<file path="src/rtl/uart_pkg.sv">
// Shared UART definitions: receiver state encoding, default bit timing and data width.
package uart_pkg;

    localparam int DEFAULT_CLKS_PER_BIT = 625;
    localparam int DATA_W               = 8;

    typedef enum logic [1:0] {
        IDLE,
        START,
        DATA,
        STOP
    } rx_state_e;

endpackage

</file>
<file path="src/rtl/sync_fifo.sv">
// Single-clock first-word-fall-through FIFO; a write into a full FIFO is dropped
// unless a read retires the head in the same cycle.
module sync_fifo #(
    parameter int WIDTH = 8,
    parameter int DEPTH = 8
) (
    input  logic                     CLK,
    input  logic                     RST_N,
    input  logic                     wr_en,
    input  logic [WIDTH-1:0]         wr_data,
    input  logic                     rd_en,
    output logic [WIDTH-1:0]         rd_data,
    output logic                     empty,
    output logic [$clog2(DEPTH):0]   count,
    output logic                     drop
);

    localparam int PTR_W = $clog2(DEPTH);

    logic [WIDTH-1:0] mem [DEPTH];
    logic [PTR_W-1:0] wr_ptr;
    logic [PTR_W-1:0] rd_ptr;
    logic             full;
    logic             rd_ok;
    logic             wr_ok;

    assign empty = (count == '0);
    assign full  = (count == (PTR_W + 1)'(DEPTH));
    assign rd_ok = rd_en && !empty;
    assign wr_ok = wr_en && (!full || rd_ok);
    assign drop  = wr_en && !wr_ok;

    // Head is forced to zero while empty so the output is defined out of reset.
    assign rd_data = empty ? '0 : mem[rd_ptr];

    // NOTE: storage has no reset; every entry is written before it can be read,
    // and leaving it out keeps the array mappable onto plain RAM/flops without reset.
    always_ff @(posedge CLK) begin
        if (wr_ok) begin
            mem[wr_ptr] <= wr_data;
        end
    end

    // NOTE: sequential state uses non-blocking (<=) so every flop samples the
    // pre-edge values and simulation order between processes cannot matter.
    always_ff @(posedge CLK or negedge RST_N) begin
        if (!RST_N) begin
            wr_ptr <= '0;
            rd_ptr <= '0;
            count  <= '0;
        end else begin
            if (wr_ok) begin
                wr_ptr <= wr_ptr + PTR_W'(1);
            end
            if (rd_ok) begin
                rd_ptr <= rd_ptr + PTR_W'(1);
            end
            case ({wr_ok, rd_ok})
                2'b10:   count <= count + 1'b1;
                2'b01:   count <= count - 1'b1;
                default: count <= count;
            endcase
        end
    end

endmodule

</file>
<file path="src/rtl/uart_rx_fifo.sv">
// 8N1 UART receiver with mid-bit sampling feeding a receive FIFO with a
// valid/ready consumer port, plus framing-error and overrun pulses.
module uart_rx_fifo
    import uart_pkg::*;
#(
    parameter int CLKS_PER_BIT = DEFAULT_CLKS_PER_BIT,
    parameter int FIFO_DEPTH   = 8
) (
    input  logic                          CLK,
    input  logic                          RST_N,
    input  logic                          RX,
    output logic [DATA_W-1:0]             M_DATA,
    output logic                          M_VALID,
    input  logic                          M_READY,
    output logic [$clog2(FIFO_DEPTH):0]   COUNT,
    output logic                          FRAME_ERR,
    output logic                          OVERRUN
);

    localparam int              CNT_W     = $clog2(CLKS_PER_BIT);
    localparam logic [CNT_W-1:0] BIT_LOAD  = CNT_W'(CLKS_PER_BIT - 1);
    localparam logic [CNT_W-1:0] HALF_LOAD = CNT_W'(CLKS_PER_BIT / 2 - 1);

    logic              rx_meta;
    logic              rx_sync;
    logic [1:0]        sync_ok;
    rx_state_e         state,   state_next;
    logic [CNT_W-1:0]  cnt,     cnt_next;
    logic [2:0]        bit_idx, bit_idx_next;
    logic [DATA_W-1:0] shift,   shift_next;
    logic              armed,   armed_next;
    logic              push;
    logic              frame_err_next;
    logic              pop;
    logic              fifo_empty;
    logic              fifo_drop;

    // sync_ok marks when the synchronizer holds line data rather than its reset value.
    always_ff @(posedge CLK or negedge RST_N) begin
        if (!RST_N) begin
            rx_meta <= 1'b1;
            rx_sync <= 1'b1;
            sync_ok <= 2'b00;
        end else begin
            rx_meta <= RX;
            rx_sync <= rx_meta;
            sync_ok <= {sync_ok[0], 1'b1};
        end
    end

    always_ff @(posedge CLK or negedge RST_N) begin
        if (!RST_N) begin
            state     <= IDLE;
            cnt       <= '0;
            bit_idx   <= '0;
            shift     <= '0;
            armed     <= 1'b0;
            FRAME_ERR <= 1'b0;
            OVERRUN   <= 1'b0;
        end else begin
            state     <= state_next;
            cnt       <= cnt_next;
            bit_idx   <= bit_idx_next;
            shift     <= shift_next;
            armed     <= armed_next;
            FRAME_ERR <= frame_err_next;
            OVERRUN   <= fifo_drop;
        end
    end

    // NOTE: every output of this block is given a default before the case, so no
    // path leaves a signal unassigned and no latch is inferred.
    always_comb begin
        state_next     = state;
        cnt_next       = cnt;
        bit_idx_next   = bit_idx;
        shift_next     = shift;
        armed_next     = armed;
        push           = 1'b0;
        frame_err_next = 1'b0;

        unique case (state)
            // A start needs a real high-to-low transition, so a line that is
            // already low after reset or after a bad stop bit is ignored.
            IDLE: begin
                if (armed && !rx_sync) begin
                    cnt_next   = HALF_LOAD;
                    armed_next = 1'b0;
                    state_next = START;
                end else if (rx_sync && sync_ok[1]) begin
                    armed_next = 1'b1;
                end
            end
            START: begin
                if (cnt != '0) begin
                    cnt_next = cnt - 1'b1;
                end else if (!rx_sync) begin
                    cnt_next     = BIT_LOAD;
                    bit_idx_next = '0;
                    state_next   = DATA;
                end else begin
                    frame_err_next = 1'b1;
                    state_next     = IDLE;
                end
            end
            DATA: begin
                if (cnt != '0) begin
                    cnt_next = cnt - 1'b1;
                end else begin
                    shift_next   = {rx_sync, shift[DATA_W-1:1]};
                    bit_idx_next = bit_idx + 3'd1;
                    cnt_next     = BIT_LOAD;
                    if (bit_idx == 3'd7) begin
                        state_next = STOP;
                    end
                end
            end
            STOP: begin
                if (cnt != '0) begin
                    cnt_next = cnt - 1'b1;
                end else begin
                    if (rx_sync) begin
                        push = 1'b1;
                    end else begin
                        frame_err_next = 1'b1;
                    end
                    state_next = IDLE;
                end
            end
            default: state_next = IDLE;
        endcase
    end

    assign pop     = M_VALID && M_READY;
    assign M_VALID = !fifo_empty;

    sync_fifo #(
        .WIDTH (DATA_W),
        .DEPTH (FIFO_DEPTH)
    ) u_fifo (
        .CLK     (CLK),
        .RST_N   (RST_N),
        .wr_en   (push),
        .wr_data (shift),
        .rd_en   (pop),
        .rd_data (M_DATA),
        .empty   (fifo_empty),
        .count   (COUNT),
        .drop    (fifo_drop)
    );

endmodule

</file>
<file path="config.mk">
export PLATFORM = ihp-sg13g2
export DESIGN_NAME = uart_rx_fifo
export DESIGN_NICKNAME = d
export VERILOG_FILES = /design/src/rtl/uart_pkg.sv /design/src/rtl/sync_fifo.sv /design/src/rtl/uart_rx_fifo.sv
export SDC_FILE = /design/constraint.sdc
export NUM_CORES = 1
export LEC_CHECK = 0
export BUFFER_PORTS_ARGS = -buffer_cell sg13g2_buf_4
export CORE_UTILIZATION = 50
export DETAILED_ROUTE_END_ITERATION = 8
export PLACE_DENSITY = 0.69
export SLEW_MARGIN = 25
export SYNTH_ARGS = -nofsm -noshare
export SYNTH_HDL_FRONTEND = slang
export SYNTH_HIERARCHICAL = 1
export SYNTH_SLANG_ARGS = --single-unit
</file>
<file path="constraint.sdc">
create_clock -name CLK -period 2.1 [get_ports CLK]
set_clock_uncertainty 0.2 [all_clocks]
set_input_delay 0 -clock CLK [delete_from_list [all_inputs] [get_ports CLK]]
set_output_delay 0 -clock CLK [all_outputs]
set_load 0.05 [all_outputs]
</file>
Word level (Yosys, flattened, before mapping) --
Memories as Yosys holds them, arrays and structs flattened. Cells that the tools add are included.
Storage, ports and cells: register bits after elaboration 40, bits in latches 0, RAM bits 64, bits in read-only memories 0, input bits 4, output and inout bits 15, word-level logic and storage cells 87, memories 1
Operators by class: $add $sub $neg 6, multipliers 0, divide/modulo/power cells 0, order comparisons 0, eq/ne operators 15, shift operators 0, muxes and demuxes 29, bitwise gates (word level) 1, reduce and logical (&&, ||, !) cells 22
Memory list:
- u_fifo.mem | depth 8, bits a word 8, read ports 1, clocked after Yosys merged registers in 0, write ports 1, line sync_fifo.sv:20 | logic [WIDTH-1:0] mem [DEPTH];
Operator list (count):
- 10-bit two-way mux | 5
- 10-bit one-hot mux with 4 select lines | 1
- 2-bit inequality test (second input constant) | 7
- 2-bit two-way mux | 6
- 10-bit nonzero test | 1
- 10-bit by 1-bit subtractor with 10-bit output (second input constant) | 1
- 3-bit by 1-bit adder with 3-bit output (second input constant) | 3
- 1-bit two-way mux | 9
- 3-bit two-way mux | 3
- 8-bit two-way mux | 1
- 2-bit one-hot mux with 4 select lines | 1
- 4-bit one-hot mux with 2 select lines | 1
- 2-bit == test (second input constant) | 3
- 1-bit logical AND | 6
- 3-bit one-hot mux with 2 select lines | 1
- 2-bit nonzero test | 3
- 5-bit AND reduction | 1
- 4-bit by 1-bit adder with 4-bit output (second input constant) | 1
- 2-bit by 1-bit == test with 1-bit output (second input constant) | 2
- 4-bit == test (second input constant) | 1
- 1-bit zero test | 4
- 4-bit zero test | 1
- 2-bit AND reduction | 2
- 4-bit AND reduction | 1
- 8 further kinds | 8

Logic depth before layout (Yosys ltp) --
Gate-level depths: netlist of the first run.
depth in word-level cells 8, gate-level depth with buffers 11, depth with buffers taken out 8

Hierarchy --
Netlist of the first run, hierarchy kept.
By module, submodules not included:
- sync_fifo | times used 1, cells each 321, area each 6582.6 um^2, sequential area each 3625.2 um^2
- uart_rx_fifo | times used 1, cells each 148, area each 2621.6 um^2, sequential area each 1469.7 um^2

Worst setup path after synthesis of the first run --
Ideal clock, no wire load.
kind flip-flop to flip-flop, start point register cnt[1], end point memory u_fifo.mem[6][0], library setup time 0.118 ns, arrival time 1.519 ns, data required time 1.782 ns, slack 0.263 ns, stages on the path, launching flop included 11, path buffers 3, clock period less this slack 1.837 ns, cells stage by stage dfrbpq_1 -> nor4_2 -> nand3_1 -> buf_1 -> nor4_1 -> buf_2 -> inv_1 -> nor2_2 -> nand4_1 -> buf_4 -> mux2_1
On the way: word-level cells in the longest chain between the ends 6
Ends and longest elaborated chain:
- start: declaration | line uart_rx_fifo.sv:28 | logic [CNT_W-1:0] cnt, cnt_next;
- start signal: assignment | line uart_rx_fifo.sv:62 | cnt <= cnt_next;
- 10-bit nonzero test | line uart_rx_fifo.sv:119 | if (cnt != '0) begin
- 1-bit two-way mux
- 1-bit two-way mux | line uart_rx_fifo.sv:82 | unique case (state)
- named net push | line uart_rx_fifo.sv:32 | logic push;
- 1-bit logical AND | line sync_fifo.sv:30 | assign wr_ok = wr_en && (!full || rd_ok);
- 1-bit two-way mux | line sync_fifo.sv:39 | if (wr_ok) begin
- 1-bit two-way mux (implied by the code) | line sync_fifo.sv:40 | mem[wr_ptr] <= wr_data;
- end: declaration | line sync_fifo.sv:20
The timed path passes the listed nets, and every way through them passes these cells.

Final worst setup path of the first run --
start point register cnt[7], end point memory u_fifo.mem[3][0]
Same word-level chain as after synthesis.

==> out/metrics.yaml, run 1 <==
clocking:
  cts_tree: "done"
  clk_transition_reported_paths_ps: 40
  clk_path_buf_depth: 2
  clk_latency_ps: 340
  cts_sinks: 104
  cts_buffers: 17
  cts_htree_levels: 4
  cts-root-buf: "buf_4"
sta:
  max_slew_margin_pct: 84.1
  layout_min_cycle_time_ps: 1940
  fin_crit_sh_pct: 92.3
  tightestPinTransition_ps: 398
  setup-violations-final: 0
  tns_ps: 0
  grt_setup_unrepaired: "false"
  hold_viol: 1
  drv_fanout: 1
  whs_ps: -1.88
  finalMaxSlewViolations: 0
  clock.fmax_ghz: 0.516
route:
  viasPerCell: 6.03
  metal2_length_um: 7930
  ant_nets: 0
  vias: 3629
  wl_metal4_um: 259
  wl_per_cell_um: 24.1
  routed_wirelength_um: 14500
  drtPass1Iterations: 4
  drc: 0
  drtIter0Drc: 213
  routed-wl-metal3_um: 6310
power:
  power.density_nw_per_um2: 445
  ir_drop_uv: 8890
  power.total_mw: 4.69
  p_leak_nw: 516
finish:
  fill_cells: 921
  final_nets: 600
  area_growth_pct: 14.3
  final_layout_size_suffix_gt1_share_pct: 8.64
  fin_util_pct: 58.8
  num_antenna_cells: 0
  finalNonFillerCells: 602
grt:
  grt_use_total_pct: 7.04
  grt_max_degree: 17
  grt_pass1_vias: 3755
  antenna_found_initial: 0
  grt_pass1_wl_um: 23600
  grt-ovfl-total: 0
floorplanning:
  taps: 0
  core-area_sq_um: 17900
  rows: 35
  initial_utilization_pct: 51.4
  dieArea_sq_um: 29100
  fp.dieH_um: 171
  io_pins: 19
  die-width_um: 171
min_path:
  worstHoldStart: "sync_ok[0]"
  hp-class: "flip-flop to flip-flop"
place:
  dp_cells: 572
  hpwlAfterDp_um: 10900
  portBuffers: 18
  place_congestion: 0.474
run_status:
  status: "finished with violations"
  violations: "negative hold slack, max-fanout violations"
yosys:
  yosysTopAreaCell: "dfrbpq_1"
  yosys_warnings: 4
  ys_ff_latch: 104
  synthTopCellsByCount: "dfrbpq_1 (104), mux2_1 (71), nand2b_1 (42)"
  post_synth_num_cell_types: 35
  syn_area_per_cell_sq_um: 19.6
  yosysTopAreaCellShare_pct: 55.4
  synth_most_common_cell: "dfrbpq_1"
  synth.area.top_cells: "dfrbpq_1 (55%), mux2_1 (14%), nand2b_1 (4.1%)"
  synth_area_sq_um: 9200
  yosysSeqAreaShare_pct: 55.4
  syn_inst: 469
  ys.flop_type: "dfrbpq_1"
setup_path:
  critPathArrivalTime_ps: 1960
  reg2reg_from: "cnt[7]"
  slowest_delay_ps: 220
  cp-startpoint: "cnt[7]"
  worstPathCellList: "nor4_2 -> nand3_1 -> nor4_1 -> buf_1 -> nand2_1 -> a21oi_2 -> and3_1 -> buf_2 -> mux2_1"
  path_max_fanout: 8
  cp_slowest_cell: "dfrbpq_1"
  start_kind: "flip-flop"
  worst_ep_required_time_ps: 2120
  critPathKind: "flip-flop to flip-flop"
  critPathCaptureType: "flip-flop"
run:
  drv_cap: 0
## flip-flops by register name, summed over array words and instances, names as in the netlist
| register | cells |
|---|---|
| u_fifo/wr_ptr | 3 |
| u_fifo/mem | 64 |
| sync_ok | 2 |
| cnt | 10 |
| FRAME_ERR | 1 |
| rx_sync | 1 |
| rx_meta | 1 |
| shift | 8 |
| u_fifo/rd_ptr | 3 |
| u_fifo/count | 4 |
| bit_idx | 3 |
| state | 2 |
| armed | 1 |
| OVERRUN | 1 |
## placed cells by master, fill, tap and decap left out, types with 2 or more instances in the layout
| master | count |
|---|---|
| a21o_1 | 6 |
| a21oi_1 | 19 |
| a21oi_2 | 2 |
| a221oi_1 | 9 |
| a22oi_1 | 6 |
| and2_1 | 4 |
| and3_1 | 2 |
| and4_1 | 2 |
| buf_1 | 43 |
| buf_4 | 23 |
| buf_8 | 16 |
| dfrbpq_1 | 104 |
| dlygate4sd3_1 | 5 |
| inv_1 | 20 |
| mux2_1 | 71 |
| nand2_1 | 33 |
| nand2_2 | 3 |
| nand2b_1 | 42 |
| nand3_1 | 26 |
| nand3b_1 | 2 |
| nand4_1 | 12 |
| nor2_1 | 18 |
| nor2b_1 | 9 |
| nor3_1 | 11 |
| nor4_1 | 2 |
| nor4_2 | 2 |
| o21ai_1 | 32 |
| tiehi | 65 |
| xnor2_1 | 5 |
## final cells by class
class	instances	area [sq um]	share of cell area (%)
clock buffers	17	392	3.72
clock inverters	8	43.5	0.414
inverters	12	65.3	0.621
multi-input cells	325	3730	35.5
flip-flops and latches	104	5090	48.4
tie cells	65	472	4.48
repair buffers	71	722	6.86
## report_power, final
| part | internal [mW] | switching, mW |
|---|---|---|
| clock network | 0.587 | 0.477 |
| registers | 2.85 | 0.0937 |
| logic | 0.263 | 0.416 |
| total | 3.70 | 0.986 |
## final timing paths
check                      cells after the start  slack, ps          endpoint
setup / recovery                               9        160  u_fifo/mem[3][0]
hold / removal                                 0         -2        sync_ok[1]
setup reg to reg                               9        160  u_fifo/mem[3][0]
hold reg to reg                                0         -2        sync_ok[1]
max in group asynchronous                      4       1190           rx_sync
min in group asynchronous                      2         40            cnt[6]
## stage by stage
stage	hold WS (ps)	setup WS [ps]	area, sq um
global route	4.15	38.2	10500
floorplan	-149	263	9660
finish	-1.88	162	10500
global placement	-74.5	184	9960
detailed placement	-75.9	105	9960
CTS	1.49	99.7	10500
## per-layer routing
layer	part of all wire [%]	global-route usage [%]	up-vias
Metal1	-	-	1925
Metal2	55	17.6	1632
Metal3	44	11.3	72
Metal4	1.8	0	0
Metal5	0	0	-
## logic make-up (layout without fill, tap and decap cells)
| family | count (synthesis) | after routing | synth area share, % |
|---|---|---|---|
| AO/OA/AOI/OAI | 74 | 74 | 8.30 |
| XOR/XNOR | 6 | 6 | 0.946 |
| buffers and inverters | 38 | 108 | 4.06 |
| flip-flops | 104 | 104 | 55.4 |
| multiplexers | 72 | 72 | 14.2 |
| other | 2 | 65 | 0.158 |
| AND/OR/NAND/NOR | 173 | 173 | 17.0 |
## worst max-delay path: cells and delay by family, from the launching register on
family	cells	cell delay [ps]
and+or+nand+nor	5	770
buffers and inverters	2	300
DFF	1	220
muxes	1	180
AOI/OAI and AO/OA	1	150
## what timing repair did
action / CTS / global route
setup buffers: 0 / 4
endpoints found under the hold margin: 40 / 0
hold buffers: 5 / 0
endpoints found under the setup margin: 0 / 42
resized for setup: 0 / 2
Power figures use the tool's default switching activity.
==> inputs of run 2 (changes only) <==
--- a/config.mk
+++ b/config.mk
@@ -5,6 +5,8 @@
 export SDC_FILE = /design/constraint.sdc
 export NUM_CORES = 1
 export LEC_CHECK = 0
+export ABC_AREA = 1
+export ABC_CLOCK_PERIOD_IN_PS = 2200
 export BUFFER_PORTS_ARGS = -buffer_cell sg13g2_buf_4
 export CORE_UTILIZATION = 50
 export DETAILED_ROUTE_END_ITERATION = 8
==> constraint.sdc (replaced) <==
create_clock -name CLK -period 2.2 [get_ports CLK]
set_clock_uncertainty 0.2 [all_clocks]
set_input_delay 0 -clock CLK [delete_from_list [all_inputs] [get_ports CLK]]
set_output_delay 0 -clock CLK [all_outputs]
set_load 0.05 [all_outputs]
==> run 2 against run 1 <==
Compared with the run above: the run ends with max-fanout violations unresolved; total power increased by 15%; hold slack improved by 34 ps; highest routed layer unchanged; clock-buffer cell count unchanged; die area decreased by 1.7%; largest power group unchanged; utilization decreased by 0.82 points; sequential power increased by 2%; final area decreased by 2.4%; global-route usage increased by 0.056 points.
==> out/metrics.yaml, run 2 <==
sta:
  drv_fanout: 1  # unchanged
  fin_crit_sh_pct: 92.6  # was 92.3%
  clock.fmax_ghz: 0.491  # was 0.516 GHz
  max_slew_margin_pct: 87.4  # was 84.1%
  setup-violations-final: 0  # unchanged
  finalMaxSlewViolations: 0  # unchanged
  layout_min_cycle_time_ps: 2040  # was 1940 ps
  grt_setup_unrepaired: "false"  # unchanged
  tns_ps: 0  # unchanged
  hold_viol: 0  # was 1
  tightestPinTransition_ps: 315  # was 398 ps
floorplanning:
  core-area_sq_um: 17700  # was 17900 sq um
  rows: 35  # unchanged
  die-width_um: 169  # was 171 um
  fp.dieH_um: 169  # was 171 um
  io_pins: 19  # unchanged
  initial_utilization_pct: 50.8  # was 51.4%
  dieArea_sq_um: 28600  # was 29100 sq um
  taps: 0  # unchanged
finish:
  seqCellArea_sq_um: 5090  # unchanged
  fill_cells: 963  # was 921
  fin_util_pct: 57.9  # was 58.8%
  mostFrequentLayoutCells: "nand2_1 (105), dfrbpq_1 (104), o21ai_1 (79)"  # was dfrbpq_1 (104), mux2_1 (71), tiehi (65)
  area_growth_pct: 14.0  # was 14.3%
  multi_input_area_sq_um: 3340  # was 3730 sq um
  final_cell_area_sq_um: 10300  # was 10500 sq um
  final_common_cell: "nand2_1"  # was dfrbpq_1
  final_nets: 670  # was 600
  finalNonFillerCells: 672  # was 602
  final_layout_size_suffix_gt1_share_pct: 9.38  # was 8.64%
  largest_reg_flops: 64  # unchanged
  top_register: "u_fifo/mem"  # unchanged
  num_antenna_cells: 0  # unchanged
  top_regs: "u_fifo/mem x64, cnt x10, shift x8"  # unchanged
run:
  drv_cap: 0  # unchanged
grt:
  grt-ovfl-total: 0  # unchanged
  grt_pass1_wl_um: 23300  # was 23600 um
  antenna_found_initial: 0  # unchanged
  grt_max_degree: 17  # unchanged
  grt_pass1_vias: 3848  # was 3755
  grt_use_total_pct: 7.10  # was 7.04%
power:
  power.density_nw_per_um2: 523  # was 445 nW/um^2
  comb_power_share_pct: 25.5  # was 14.5%
  clkPwrFrac_pct: 19.0  # was 22.7%
  ir_drop_uv: 6900  # was 8890 uV
  switching_power_mw: 1.46  # was 986 uW
  swShare_pct: 27.1  # was 21.0%
  p_leak_nw: 513  # was 516 nW
  cellInternalPower_mw: 3.91  # was 3.70 mW
  pwr-share-seq_pct: 55.6  # was 62.8%
place:
  place_congestion: 0.445  # was 0.474
  portBuffers: 18  # unchanged
  placed_cell_area_sq_um: 9690  # was 9960 sq um
  dp_cells: 637  # was 572
  hpwlAfterDp_um: 10800  # was 10900 um
setup_path:
  path_max_fanout: 8  # unchanged
  worst_ep_required_time_ps: 2200  # was 2120 ps
  critPathCaptureType: "flip-flop"  # unchanged
  start_kind: "flip-flop"  # unchanged
  critPathArrivalTime_ps: 2040  # was 1960 ps
  critPathKind: "flip-flop to flip-flop"  # unchanged
yosys:
  synthTopCellsByCount: "nand2_1 (105), dfrbpq_1 (104), o21ai_1 (79)"  # was dfrbpq_1 (104), mux2_1 (71), nand2b_1 (42)
  synth_most_common_cell: "nand2_1"  # was dfrbpq_1
  synth_comb_area_leader: "simple AND/OR/NAND/NOR gates"  # unchanged
  synth_compound_area_share_pct: 12.4  # was 8.30%
  syn_area_per_cell_sq_um: 16.7  # was 19.6 sq um
  yosysTopAreaCellShare_pct: 56.6  # was 55.4%
  synthXorXnorAreaFrac_pct: 2.10  # was 0.946%
  synth_area_sq_um: 9000  # was 9200 sq um
  post_synth_num_cell_types: 32  # was 35
  synth.area.top_cells: "dfrbpq_1 (57%), nand2_1 (8.5%), o21ai_1 (8.0%)"  # was dfrbpq_1 (55%), mux2_1 (14%), nand2b_1 (4.1%)
  yosys.area_share.simple_pct: 21.9  # was 17.0%
  yosys_warnings: 4  # unchanged
  synth_mux_area_share_pct: 0.605  # was 14.2%
  ys.flop_type: "dfrbpq_1"  # unchanged
  syn_inst: 538  # was 469
  yosysTopAreaCell: "dfrbpq_1"  # unchanged
  yosysSeqAreaShare_pct: 56.6  # was 55.4%
  ys_ff_latch: 104  # unchanged
route:
  drtPass1Iterations: 4  # unchanged
  wl_per_cell_um: 21.0  # was 24.1 um
  viasPerCell: 5.65  # was 6.03
  ant_nets: 0  # unchanged
  vias: 3800  # was 3629
  drtIter0Drc: 225  # was 213
  drc: 0  # unchanged
  routed_wirelength_um: 14100  # was 14500 um
run_status:
  violations: "max-fanout violations"  # was negative hold slack, max-fanout violations
  status: "finished with violations"  # unchanged
clocking:
  cts-root-buf: "buf_4"  # unchanged
  cts_sinks: 104  # unchanged
  clk_path_buf_depth: 2  # unchanged
  cts_tree: "done"  # unchanged
  clk_transition_reported_paths_ps: 40  # about the same
  clk_latency_ps: 340  # about the same
  cts_buffers: 17  # unchanged
  cts_htree_levels: 4  # unchanged
min_path:
  hp-class: "primary input to async pin"  # was flip-flop to flip-flop
[run 2: changes by cell type in the layout (fill, tap and decap cells not counted), sizes merged, moves of 7 or more]
cell and delta:
nand2 +81, mux2 -69, o21ai +47, inv +32, nand3 +14, nand2b -13, nand4 -10, nor2 +9
nor3 -9, a221oi -7, xnor2 +7
[run 2: worst max-delay path: stages (launching register included)]
cell	delay, ps
dfrbpq_1	210
nor2_2	90
nand4_1	150
nor3_2	160
nand4_1	160
nor3_2	170
nand2_2	120
nor2b_2	150
nand3_1	190
buf_1	180
o21ai_1	120
[run 2: path summary, 6_finish.rpt]
check                            from                to  slack, ps  depth (start not counted)
min in group CLK           sync_ok[1]             armed         80                          2
min reg2reg                sync_ok[1]             armed         80                          2
max                            cnt[0]  u_fifo/mem[3][5]        160                         10
max reg2reg                    cnt[0]  u_fifo/mem[3][5]        160                         10
min                             RST_N            cnt[2]         30                          2
max in group asynchronous       RST_N          shift[5]       1250                          4
[run 2: routing by layer]
metal / track usage, % / wire length [um] / vias to the layer above
Metal3: 11.6 / 6380 / 68
Metal1: - / - / 2058
Metal4: 0.0318 / 243 / 0
Metal5: 0 / 0 / -
Metal2: 17.4 / 7460 / 1674
[run 2: kinds of logic after synthesis]
family | Yosys count
muxes | 3
and+or+nand+nor | 234
AOI/OAI and AO/OA | 118
xor gates and xnor gates | 13
DFF | 104
other | 2
buffers and inverters | 64
[run 2: power by group through the flow]
stage,Sequential [mW],Clock [mW],Combinational (mW)
floorplan,3.03,0,0.926
global placement,3.01,0,1.34
detailed placement,3.02,0,1.35
CTS,2.99,1.04,1.37
global route,3.00,1.12,1.52
finish,2.99,1.02,1.37
[run 2: cell type report]
cell class	instances	area share (%)
flip-flops and latches	104	49.6
multi-input cells	368	32.6
repair buffers	66	6.58
tie cells	65	4.60
clock buffers	17	3.82
inverters	44	2.37
clock inverters	8	0.424
[run 2: timing repair]
item                                   4_1_cts  5_1_grt
gates resized for setup                      0        1
endpoints found under the hold margin       35        0
hold buffers                                 6        0
setup endpoints to repair                    0       36
setup buffers                                0        4
[run 2: stage by stage]
step | total power [mW] | setup WS [ps] | hold WS (ps)
2_1_floorplan | 3.96 | 188 | -149
6_report | 5.37 | 163 | 32.3
3_5_place_dp | 4.37 | 53.6 | -76.6
5_1_grt | 5.65 | 9.40 | 13.7
4_1_cts | 5.40 | 33.9 | 25.6
3_3_place_gp | 4.35 | 137 | -76.0
==> inputs of run 3 (changes only) <==
--- a/config.mk
+++ b/config.mk
@@ -8,9 +8,8 @@
 export ABC_AREA = 1
 export ABC_CLOCK_PERIOD_IN_PS = 2200
 export BUFFER_PORTS_ARGS = -buffer_cell sg13g2_buf_4
-export CORE_UTILIZATION = 50
+export CORE_UTILIZATION = 37
 export DETAILED_ROUTE_END_ITERATION = 8
-export PLACE_DENSITY = 0.69
 export SLEW_MARGIN = 25
 export SYNTH_ARGS = -nofsm -noshare
 export SYNTH_HDL_FRONTEND = slang
==> run 3 against run 2 <==
Compared with the run above: the flow still finishes with violations (max-fanout violations); final cell count rose by 0.45%; die area rose by 27%; setup slack worse by 49 ps; maximum frequency down 2.4%.
==> out/metrics.yaml, run 3 (synthesis gave the netlist of run 2 again) <==
finish:
  fin_util_pct: 45.3  # was 57.9%
  area_growth_pct: 18.2  # was 14.0%
  mostFrequentLayoutCells: "nand2_1 (105), dfrbpq_1 (104), o21ai_1 (79)"  # unchanged
  final_nets: 673  # was 670
  top_register: "u_fifo/mem"  # unchanged
  top_regs: "u_fifo/mem x64, cnt x10, shift x8"  # unchanged
  final_common_cell: "nand2_1"  # unchanged
  final_layout_size_suffix_gt1_share_pct: 9.19  # was 9.38%
  fill_cells: 1419  # was 963
  num_antenna_cells: 0  # unchanged
  largest_reg_flops: 64  # unchanged
  final_cell_area_sq_um: 10600  # was 10300 sq um
route:
  ant_nets: 0  # unchanged
  drc: 0  # unchanged
  wl_per_cell_um: 21.5  # was 21.0 um
  vias: 3746  # was 3800
  viasPerCell: 5.55  # was 5.65
  drtIter0Drc: 203  # was 225
  routed_wirelength_um: 14500  # was 14100 um
  drtPass1Iterations: 4  # unchanged
setup_path:
  rr_worst_depth: 11  # was 10
  cp_slowest_cell: "dfrbpq_1"  # unchanged
  critPathKind: "flip-flop to flip-flop"  # unchanged
  critPathCaptureType: "flip-flop"  # unchanged
  worstPathCellList: "nor2_2 -> nand4_1 -> nor3_2 -> nand4_1 -> nor3_2 -> nand2_2 -> nor2_2 -> nand3_1 -> buf_1 -> buf_2 -> o21ai_1"  # was nor2_2 -> nand4_1 -> nor3_2 -> nand4_1 -> nor3_2 -> nand2_2 -> nor2b_2 -> nand3_1 -> buf_1 -> o21ai_1
  path_max_fanout: 8  # unchanged
  start_kind: "flip-flop"  # unchanged
  critPathArrivalTime_ps: 2040  # about the same
  r2r_end: "u_fifo/mem[2][3]"  # was u_fifo/mem[3][5]
  worst_ep_required_time_ps: 2160  # was 2200 ps
  reg2reg_from: "cnt[1]"  # was cnt[0]
  cp-startpoint: "cnt[1]"  # was cnt[0]
  reg2reg_slack_ps: 110  # was 160 ps
  cp-endpoint: "u_fifo/mem[2][3]"  # was u_fifo/mem[3][5]
  slowest_delay_ps: 200  # was 210 ps
grt:
  grt_max_degree: 17  # unchanged
  antenna_found_initial: 0  # unchanged
  grt_use_total_pct: 5.48  # was 7.10%
  grt-ovfl-total: 0  # unchanged
  grt_pass1_wl_um: 23200  # was 23300 um
  grt_pass1_vias: 3869  # was 3848
place:
  place_congestion: 0.447  # was 0.445
  hpwlAfterDp_um: 10800  # about the same
  portBuffers: 18  # unchanged
  place_ws_ps: 56.5  # was 53.6 ps
  placed_cell_area_sq_um: 9720  # was 9690 sq um
floorplanning:
  fp.dieH_um: 191  # was 169 um
  core-area_sq_um: 23500  # was 17700 sq um
  rows: 40  # was 35
  die-width_um: 191  # was 169 um
  io_pins: 19  # unchanged
  initial_utilization_pct: 38.3  # was 50.8%
  dieArea_sq_um: 36500  # was 28600 sq um
  taps: 0  # unchanged
sta:
  finalMaxSlewViolations: 0  # unchanged
  max_slew_margin_pct: 86.8  # was 87.4%
  fin_ws_ps: 114  # was 163 ps
  layout_min_cycle_time_ps: 2090  # was 2040 ps
  clock.fmax_ghz: 0.479  # was 0.491 GHz
  tns_ps: 0  # unchanged
  drv_fanout: 1  # unchanged
  setup-violations-final: 0  # unchanged
  fin_crit_sh_pct: 94.8  # was 92.6%
  hold_viol: 0  # unchanged
  whs_ps: 81.1  # was 32.3 ps
  tightestPinTransition_ps: 330  # was 315 ps
clocking:
  clk_path_buf_depth: 2  # unchanged
  clk_latency_ps: 300  # was 340 ps
  cts_sinks: 104  # unchanged
  clk_transition_reported_paths_ps: 30  # was 40 ps
  cts-root-buf: "buf_8"  # was buf_4
  cts_htree_levels: 4  # unchanged
  cts_tree: "done"  # unchanged
  cts_buffers: 17  # unchanged
power:
  p_leak_nw: 857  # was 513 nW
  ir_drop_uv: 4590  # was 6900 uV
  power.density_nw_per_um2: 565  # was 523 nW/um^2
run_status:
  status: "finished with violations"  # unchanged
  violations: "max-fanout violations"  # unchanged
run:
  drv_cap: 0  # unchanged
min_path:
  hp-class: "primary input to async pin"  # unchanged
==> run 3: cell count changes in the layout (fill, tap and decap cells not counted) <==
cell / delta
buf_1: +4
buf_16: +16
buf_4: -1
buf_2: -1
buf_8: -15
==> run 3: how the worst min path moves through the flow <==
| stage | from | to | slack [ps] |
|---|---|---|---|
| detailed placement | RX | rx_meta | -70 |
| floorplan | RX | rx_meta | -150 |
| global route | RST_N | sync_ok[0] | 60 |
| finish | RST_N | sync_ok[0] | 80 |
| CTS | RST_N | sync_ok[0] | 70 |
| global placement | RX | rx_meta | -80 |
==> run 3: worst max-delay path: cells and delay by family (launching register included) <==
| kind | cells | cell delay [ps] |
|---|---|---|
| buf+inv | 2 | 290 |
| compound gates | 1 | 100 |
| flops | 1 | 200 |
| simple gates | 8 | 1160 |
==> run 3: power breakdown <==
part / internal [mW] / switching, mW
Sequential: 2.86 / 0.139
Combinational: 0.503 / 0.872
Clock: 1.10 / 0.543
==> run 3: timing repair <==
action | in CTS | in global routing
endpoints found under the hold margin | 25 | 0
setup buffers | 0 | 3
resized for setup | 0 | 2
hold buffers | 6 | 0
setup endpoints to repair | 0 | 61
==> run 3: per-layer routing <==
| layer | routed length [um] | GRT usage, % |
|---|---|---|
| Metal2 | 8060 | 13.6 |
| Metal3 | 6290 | 8.80 |
| Metal4 | 143 | 0 |
| Metal5 | 0 | 0 |
==> run 3: layout make-up <==
type | count | area, sq um | share of cell area, %
repair buffers | 69 | 695 | 6.53
flip-flops and latches | 104 | 5090 | 47.9
clock buffers | 17 | 749 | 7.04
tie cells | 65 | 472 | 4.43
clock inverters | 8 | 43.5 | 0.409
inverters | 44 | 243 | 2.28
multi-input cells | 368 | 3340 | 31.4
==> run 3: stage by stage <==
stage               power, mW  std cells
finish                   6.01        675
global route             6.28        675
detailed placement       4.39        641
floorplan                3.96        601
CTS                      6.06        672
global placement         4.37        641
